$ cat src/rtl/spi_master_arbiter.sv
// rtl/spi_master_arbiter.sv - round-robin arbitrated SPI master (CPOL=0, CPHA=0) shared by NUM_REQ requesters
//
// Ports:
//   clk      system clock, rising edge
//   rst_n    asynchronous active-low reset
//   req      per-requester level request, held until done
//   tx_data  byte for requester i at bits [8i+7:8i], captured at grant
//   grant    registered one-hot owner of the transfer in progress
//   done     one-cycle pulse when the owner's byte exchange is complete
//   rx_data  byte received on miso, updated with done and held until the next done
//   busy     high whenever the controller is not idle
//   sclk     SPI clock, idles low
//   ss_n     active-low slave selects, ss_n[i] belongs to requester i
//   mosi     serial data out, MSB first
//   miso     serial data in, MSB first
module spi_master_arbiter #(
    parameter int NUM_REQ = 4,
    parameter int CLK_DIV = 4
) (
    input  logic                   clk,
    input  logic                   rst_n,
    input  logic [NUM_REQ-1:0]     req,
    input  logic [8*NUM_REQ-1:0]   tx_data,
    output logic [NUM_REQ-1:0]     grant,
    output logic                   done,
    output logic [7:0]             rx_data,
    output logic                   busy,
    output logic                   sclk,
    output logic [NUM_REQ-1:0]     ss_n,
    output logic                   mosi,
    input  logic                   miso
);

    localparam int PW = (NUM_REQ > 1) ? $clog2(NUM_REQ) : 1;
    localparam int IW = PW + 1;
    localparam int DW = $clog2(CLK_DIV);
    localparam logic [DW-1:0] DIV_LAST = DW'(CLK_DIV - 1);
    localparam logic [PW-1:0] PTR_LAST = PW'(NUM_REQ - 1);

    typedef enum logic [2:0] {S_IDLE, S_SETUP, S_XFER, S_HOLD, S_GAP} state_t;

    state_t             r_state;
    state_t             w_next_state;

    logic [DW-1:0]      r_div_cnt;
    logic [2:0]         r_bit_cnt;
    logic [PW-1:0]      r_rr_ptr;
    logic [PW-1:0]      r_winner;
    logic [6:0]         r_tx_sh;
    logic [7:0]         r_rx_sh;
    logic [7:0]         r_rx_data;
    logic [NUM_REQ-1:0] r_grant;
    logic [NUM_REQ-1:0] r_ss_n;
    logic               r_sclk;
    logic               r_mosi;
    logic               r_done;

    logic [PW-1:0]      w_winner;
    logic [IW-1:0]      w_idx;
    logic [7:0]         w_tx_sel;
    logic               w_start;
    logic               w_div_last;
    logic               w_rise;
    logic               w_fall;
    logic               w_last_bit;

    // Round-robin search: scan offsets from the highest down so that the
    // requester closest above r_rr_ptr (with wrap) is the last one written.
    always_comb begin
        w_winner = '0;
        w_idx    = '0;
        for (int k = NUM_REQ - 1; k >= 0; k--) begin
            w_idx = {1'b0, r_rr_ptr} + IW'(k);
            if (w_idx >= IW'(NUM_REQ)) begin
                w_idx = w_idx - IW'(NUM_REQ);
            end
            if (req[w_idx[PW-1:0]]) begin
                w_winner = w_idx[PW-1:0];
            end
        end
    end

    assign w_tx_sel   = tx_data[{w_winner, 3'b000} +: 8];
    assign w_start    = (r_state == S_IDLE) && (|req);
    assign w_div_last = (r_div_cnt == DIV_LAST);
    assign w_rise     = (r_state == S_XFER) && w_div_last && !r_sclk;
    assign w_fall     = (r_state == S_XFER) && w_div_last && r_sclk;
    assign w_last_bit = (r_bit_cnt == 3'd7);

    always_ff @(posedge clk or negedge rst_n) begin
        if (!rst_n) begin
            r_state <= S_IDLE;
        end else begin
            r_state <= w_next_state;
        end
    end

    always_comb begin
        w_next_state = r_state;
        case (r_state)
            S_IDLE:  if (|req)                  w_next_state = S_SETUP;
            S_SETUP: if (w_div_last)            w_next_state = S_XFER;
            S_XFER:  if (w_fall && w_last_bit)  w_next_state = S_HOLD;
            S_HOLD:  if (w_div_last)            w_next_state = S_GAP;
            S_GAP:   if (w_div_last)            w_next_state = S_IDLE;
            default:                            w_next_state = S_IDLE;
        endcase
    end

    // Half-period counter restarts on every state entry and at the end of
    // each sclk phase; the bit counter advances on each falling sclk edge.
    always_ff @(posedge clk or negedge rst_n) begin
        if (!rst_n) begin
            r_div_cnt <= '0;
            r_bit_cnt <= '0;
        end else begin
            if ((r_state == S_IDLE) || (w_next_state != r_state) || w_div_last) begin
                r_div_cnt <= '0;
            end else begin
                r_div_cnt <= r_div_cnt + 1'b1;
            end
            if (w_next_state != r_state) begin
                r_bit_cnt <= '0;
            end else if (w_fall) begin
                r_bit_cnt <= r_bit_cnt + 3'd1;
            end
        end
    end

    always_ff @(posedge clk or negedge rst_n) begin
        if (!rst_n) begin
            r_rr_ptr  <= '0;
            r_winner  <= '0;
            r_tx_sh   <= '0;
            r_rx_sh   <= '0;
            r_rx_data <= '0;
            r_grant   <= '0;
            r_ss_n    <= '1;
            r_sclk    <= 1'b0;
            r_mosi    <= 1'b0;
            r_done    <= 1'b0;
        end else begin
            r_done <= 1'b0;
            if (w_start) begin
                // MSB goes straight onto mosi; the remaining 7 bits are kept
                // so later tx_data changes cannot disturb this transfer.
                r_winner <= w_winner;
                r_grant  <= NUM_REQ'(1) << w_winner;
                r_ss_n   <= ~(NUM_REQ'(1) << w_winner);
                r_mosi   <= w_tx_sel[7];
                r_tx_sh  <= w_tx_sel[6:0];
            end
            if (w_rise) begin
                r_sclk  <= 1'b1;
                r_rx_sh <= {r_rx_sh[6:0], miso};
            end
            if (w_fall) begin
                r_sclk <= 1'b0;
                if (!w_last_bit) begin
                    r_mosi  <= r_tx_sh[6];
                    r_tx_sh <= {r_tx_sh[5:0], 1'b0};
                end
            end
            if ((r_state == S_HOLD) && w_div_last) begin
                r_ss_n    <= '1;
                r_grant   <= '0;
                r_mosi    <= 1'b0;
                r_rx_data <= r_rx_sh;
                r_done    <= 1'b1;
                r_rr_ptr  <= (r_winner == PTR_LAST) ? '0 : r_winner + 1'b1;
            end
        end
    end

    assign grant   = r_grant;
    assign done    = r_done;
    assign rx_data = r_rx_data;
    assign busy    = (r_state != S_IDLE);
    assign sclk    = r_sclk;
    assign ss_n    = r_ss_n;
    assign mosi    = r_mosi;

endmodule

$ cat config.mk
export PLATFORM = ihp-sg13g2
export DESIGN_NAME = spi_master_arbiter
export DESIGN_NICKNAME = d
export VERILOG_FILES = /design/src/rtl/spi_master_arbiter.sv
export SDC_FILE = /design/constraint.sdc
export NUM_CORES = 1
export LEC_CHECK = 0
export BUFFER_PORTS_ARGS = -buffer_cell sg13g2_buf_2
export CAP_MARGIN = 20
export CORE_MARGIN = 20
export CORE_UTILIZATION = 54
export DETAILED_ROUTE_END_ITERATION = 12
export PLACE_DENSITY = 0.84
export SLEW_MARGIN = 20
export SYNTH_ARGS = -nofsm -noshare
export SYNTH_HDL_FRONTEND = slang
export SYNTH_SLANG_ARGS = --single-unit
$ cat constraint.sdc
create_clock -name clk -period 1.7 [get_ports clk]
set_input_delay 0.255 -clock clk [delete_from_list [all_inputs] [get_ports clk]]
set_output_delay 0.255 -clock clk [all_outputs]
set_load 0.01 [all_outputs]
==> results_dict.tcl, run 1 <==
set metrics [dict create \
    outcome "complete, no violations" \
    io_buffers 58 \
    p_switching_w 0.000290 \
    fin_setup_tns_ps 0 \
    worst_pin_slew_ps 407 \
    synth_top_area_cell "dfrbpq_1" \
    min_from "miso" \
    critPathMaxFanout 8 \
    fin_crit_sh 0.798 \
    final_cell_count_no_fill 308 \
    grt.metal2_usage 0.172 \
    path_delay_family "simple AND/OR/NAND/NOR gates" \
    n_tap_cell 0 \
    num_antenna_cells 0 \
    cts_setup_buffers 0 \
    num_rows 22 \
    timing.rr.end "r_tx_sh[3]" \
    fp.coreArea_um2 7420 \
    postCtsResizedCells 0 \
    rsz0062_at_grt "no" \
    hold_buffers 0 \
    path_buf_inv 2 \
    dp_worst_setup_slack_ps 277 \
    final-setup-viol-count 0 \
    cp.arrival_ps 1450 \
    holdPathEnd "r_rx_sh[0]" \
    die-width_um 129 \
    cts_inserted_buffers 9 \
    combPwrFrac 0.065 \
    min_path_type "input port to flip-flop" \
    finClkSkew_ps 3.40 \
    dpl-instance-area_um2 4860 \
    track_usage 0.0688 \
    dpl.cell_count 297 \
    grt_pass1_vias 1984 \
    clk_latency_ps 220 \
    cp-startpoint "r_rr_ptr[0]" \
    timing.rr.start "r_rr_ptr[0]" \
    via_count 1889 \
    drv_fanout 0 \
    place.gp.congestion 0.574 \
    cp.required_ps 1800 \
    dr.pass1.iters 4 \
    path_cells "nand2b_1 > nor2_1 > nor3_2 > buf_1 > mux4_1 > inv_1 > a22oi_1" \
    layout.cells.most_common_list "buf_2, dfrbpq_1, nand2_1" \
    min_period_ps 1360 \
    ff2ff_setup_slack_ps 340 \
    grt_max_degree 9 \
    htree_levels 3 \
    final_area_um2 5000 \
    max_freq_mhz 737 \
    synthesis.area_um2 4320 \
    final_hold_viol_count 0 \
    grt_pass1_wl_mm 12.7 \
    ys_ff_latch 46 \
    intPower_w 0.00173 \
    drc 0 \
    root_buffer "buf_4" \
    ys.flop_type "dfrbpq_1" \
    ir_drop_mv 5.83 \
    netSwitchingFraction 0.144 \
    start_util 0.582 \
    p_per_area_nw_per_um2 404 \
    final_net_count 347 \
    worstSetupPathType "flip-flop to flip-flop" \
    hold_path_depth 2 \
    antenna_found_initial 0 \
    finalWorstSetupSlack_ps 343 \
    crit_path_end_kind "flip-flop" \
    viasPerCell 6.13 \
    clock-sinks 46 \
    ant_nets 0 \
    netlist_top_cells_area "dfrbpq_1, mux2_1, o21ai_1, nand2_1, mux2_2" \
    cp-start-kind "flip-flop" \
    synth.avg_cell_area_um2 18.8 \
    first_iter_violations 80 \
    netlist-cell-type-count 34 \
    cap_violations 0 \
    final_common_cell "buf_2" \
    synth.top_cell.area_share 0.521 \
    fin_hold_ws_ps 230 \
    drv_slew 0 \
    clockPowerShare 0.206 \
    synthToLayoutAreaGrowth_pct 15.7 \
    use_metal4 0.00115 \
    busiest_layer "Metal2" \
    place_hpwl_mm 6.42 \
    layout-drive-gt1-share 0.266 \
    grt_util_metal3 0.110 \
    p_leak_nw 182 \
    clockBufferDepth 2 \
    critPathSlowestCell "mux4_1" \
    io_pins 59 \
    ys_seq_area_frac 0.521 \
    syn_inst 230 \
    die_h_um 129 \
    gr-total-overflow 0 \
    clkTransAtPathRegs_ps 40 \
    cp_slowest_stage_delay_ps 280 \
    wirelength_mm 7.98 \
    avgRoutedWirePerCell_um 25.9 \
    synthesis.nets 269 \
    slew_headroom 0.838 \
    rr_worst_depth 7 \
    fp.dieArea_um2 16800 \
    ys_warn_count 1 \
    seq_power_share 0.728 \
    cts_tree "built" \
]
logic make-up (layout without fill, tap and decap cells):
logic type / after synthesis / after routing / synth area share
DFF: 46 / 46 / 0.521
xor gates and xnor gates: 7 / 7 / 0.0235
and+or+nand+nor: 73 / 73 / 0.159
muxes: 25 / 25 / 0.112
buffers and inverters: 26 / 104 / 0.0504
AOI/OAI and AO/OA: 53 / 53 / 0.133
final cells by class:
type | instances | area, µm²
Sequential cell | 46 | 2250
Multi-Input combinational cell | 158 | 1850
Timing Repair Buffer | 77 | 666
Clock buffer | 9 | 131
Inverter | 16 | 87.1
Clock inverter | 2 | 10.9
Fill cell | 359 | 2420
registers in the layout, summed over array words and instances (netlist names), 2 cells and up:
register   count
grant          4
r_bit_cnt      3
r_div_cnt      2
r_rr_ptr       2
r_rx_sh        8
r_state        3
r_tx_sh        7
r_winner       2
rx_data        8
ss_n           4
cells in the mapped netlist (3+ instances only):
cell,count
dfrbpq_1,46
nand2_1,20
o21ai_1,18
mux2_1,17
inv_1,16
a21o_1,10
a21oi_1,9
nand3_1,9
a221oi_1,8
a22oi_1,8
and2_1,7
mux2_2,7
nor2_1,6
nand2b_1,5
nor2b_1,5
buf_1,4
nor3_1,4
xor2_1,4
buf_2,3
nand3b_1,3
xnor2_1,3
metal layers:
layer,wire (µm),vias to the layer above
Metal2,4210,837
Metal4,168,0
Metal1,-,1012
Metal3,3610,40
Metal5,0,-
worst register-to-register path, stage delays in order (launching register included):
cell and delay (ps):
dfrbpq_1 270, nand2b_1 120, nor2_1 100, nor3_2 130, buf_1 230, mux4_1 280
inv_1 30, a22oi_1 50
metrics by stage:
| step | utilization | power (W) |
|---|---|---|
| floorplan | - | 0.00155 |
| global placement | 0.654 | 0.00162 |
| detailed placement | 0.654 | 0.00162 |
| CTS | 0.674 | 0.00203 |
| global route | 0.674 | 0.00208 |
| finish | 0.674 | 0.00202 |
power by group through the flow:
stage               registers, W   logic, W  clock network (W)
detailed placement       0.00149   0.000132                  0
finish                   0.00147   0.000132           0.000417
CTS                      0.00147   0.000133           0.000423
floorplan                0.00149  0.0000609                  0
global placement         0.00149   0.000128                  0
global route             0.00147   0.000145           0.000461
worst max-delay path by stage:
stage	end	depth (start not counted)
after floorplan	mosi	7
after global routing	r_tx_sh[3]	7
after global placement	ss_n[1]	7
final	r_tx_sh[3]	7
after detailed placement	r_tx_sh[3]	8
after CTS	r_tx_sh[3]	7
Power figures use the tool's default switching activity.
==> run 2: changes to the inputs <==
- CORE_UTILIZATION: 54 -> 49
- PLACE_DENSITY: 0.84 -> 0.8
- clock period: 1.7 -> 1.2 ns (I/O delays scaled with it)
==> results_dict.tcl, run 2 (synthesis results as in run 1) <==
set metrics [dict create \
    min_period_ps 1170 \
    clockBufferDepth 2 \
    die_h_um 134 \
    track_usage 0.0682 \
    final_net_count 364 \
    cp.arrival_ps 1270 \
    clk_latency_ps 220 \
    gr-total-overflow 0 \
    via_count 1978 \
    grt_max_degree 9 \
    slew_headroom 0.870 \
    ant_nets 0 \
    final_common_cell "buf_2" \
    clock-sinks 46 \
    dpl.cell_count 309 \
    final_cell_count_no_fill 330 \
    place.gp.congestion 0.572 \
    fillers 451 \
    place_hpwl_mm 6.98 \
    cts_inserted_buffers 9 \
    num_rows 24 \
    avgRoutedWirePerCell_um 26.0 \
    ir_drop_mv 3.78 \
    num_antenna_cells 0 \
    grt_pass1_wl_mm 13.6 \
    drv_fanout 0 \
    seqCellArea_um2 2260 \
    worst_pin_slew_ps 325 \
    multiInputGateArea_um2 1870 \
    dr.pass1.iters 4 \
    layout-drive-gt1-share 0.309 \
    clkTransAtPathRegs_ps 50 \
    hold_buffers 0 \
    rsz0062_at_grt "yes" \
    final_hold_viol_count 0 \
    fp.dieArea_um2 17900 \
    p_per_area_nw_per_um2 556 \
    final-setup-viol-count 0 \
    grt_pass1_vias 2120 \
    fin_crit_sh 0.974 \
    critPathMaxFanout 7 \
    layout.cells.most_common_list "buf_2, dfrbpq_1, buf_1" \
    crit_path_end_kind "flip-flop" \
    synthToLayoutAreaGrowth_pct 21.8 \
    drv_slew 0 \
    wirelength_mm 8.58 \
    io_buffers 58 \
    fp.coreArea_um2 8490 \
    finClkSkew_ps 6.36 \
    n_tap_cell 0 \
    drc 0 \
    viasPerCell 5.99 \
    max_freq_mhz 855 \
    antenna_found_initial 0 \
    io_pins 59 \
    start_util 0.509 \
    outcome "complete, no violations" \
    die-width_um 134 \
    final_area_um2 5270 \
    worstSetupPathType "flip-flop to flip-flop" \
    fin_util 0.620 \
    p_leak_nw 231 \
    first_iter_violations 63 \
    cap_violations 0 \
    min_path_type "input port to asynchronous set/reset pin" \
    htree_levels 3 \
    cts_tree "built" \
    cp-start-kind "flip-flop" \
    root_buffer "buf_4" \
    dpl-instance-area_um2 5020 \
    cp.required_ps 1310 \
]
run 2: metal layers:
| layer | wire length [µm] | GRT usage | up-vias |
|---|---|---|---|
| Metal5 | 0 | 0 | - |
| Metal4 | 314 | 0.00161 | 0 |
| Metal3 | 3690 | 0.106 | 58 |
| Metal2 | 4570 | 0.175 | 870 |
| Metal1 | - | - | 1050 |
run 2: through the flow:
| step | TNS, ps | total power [W] | hold slack, ps | setup slack, ps |
|---|---|---|---|---|
| detailed placement | -573 | 0.00230 | 293 | -57.3 |
| finish | 0 | 0.00293 | 149 | 30.7 |
| global route | -118 | 0.00301 | 135 | -27.3 |
| global placement | 0 | 0.00229 | 284 | 1.85 |
| floorplan | -13.3 | 0.00219 | 270 | -13.3 |
| CTS | 0 | 0.00294 | 148 | 22.7 |
run 2: final timing paths:
check	startpoint	to	slack, ps	depth (start not counted)
worst max-delay path	r_rr_ptr[1]	ss_n[1]	30	7
worst min-delay path	rst_n	r_tx_sh[5]	150	1
worst max register to register	r_rr_ptr[1]	ss_n[1]	30	7
worst min register to register	r_tx_sh[0]	r_tx_sh[1]	300	2
max in group asynchronous	rst_n	sclk	660	3
min in group clk	miso	r_rx_sh[0]	180	2
run 2: worst max-delay path: stages, from the launching register on:
cell,delay (ps)
dfrbpq_2,210
buf_2,110
inv_1,110
nand2_1,80
a221oi_1,200
buf_2,160
and2_1,120
a21o_1,70
run 2: final cells by class:
class                      count  area share
clock buffer                  14      0.0317
clock inverter                 2     0.00207
inverter                      16      0.0169
multi-input combinational    158       0.356
sequential                    46       0.429
timing repair buffer          94       0.164
run 2: what timing repair did:
| action | CTS | global route |
|---|---|---|
| setup endpoints to repair | 3 | 29 |
| setup buffers | 1 | 4 |
| pin swaps | 1 | 3 |
| resized for setup | 2 | 7 |
| gates cloned | 0 | 0 |
run 2: where the power goes:
group | internal (W) | switching, W | total [W]
combinational | 0.000102 | 0.0000920 | 0.000194
clock | 0.000327 | 0.000325 | 0.000652
sequential | 0.00207 | 0.0000127 | 0.00208
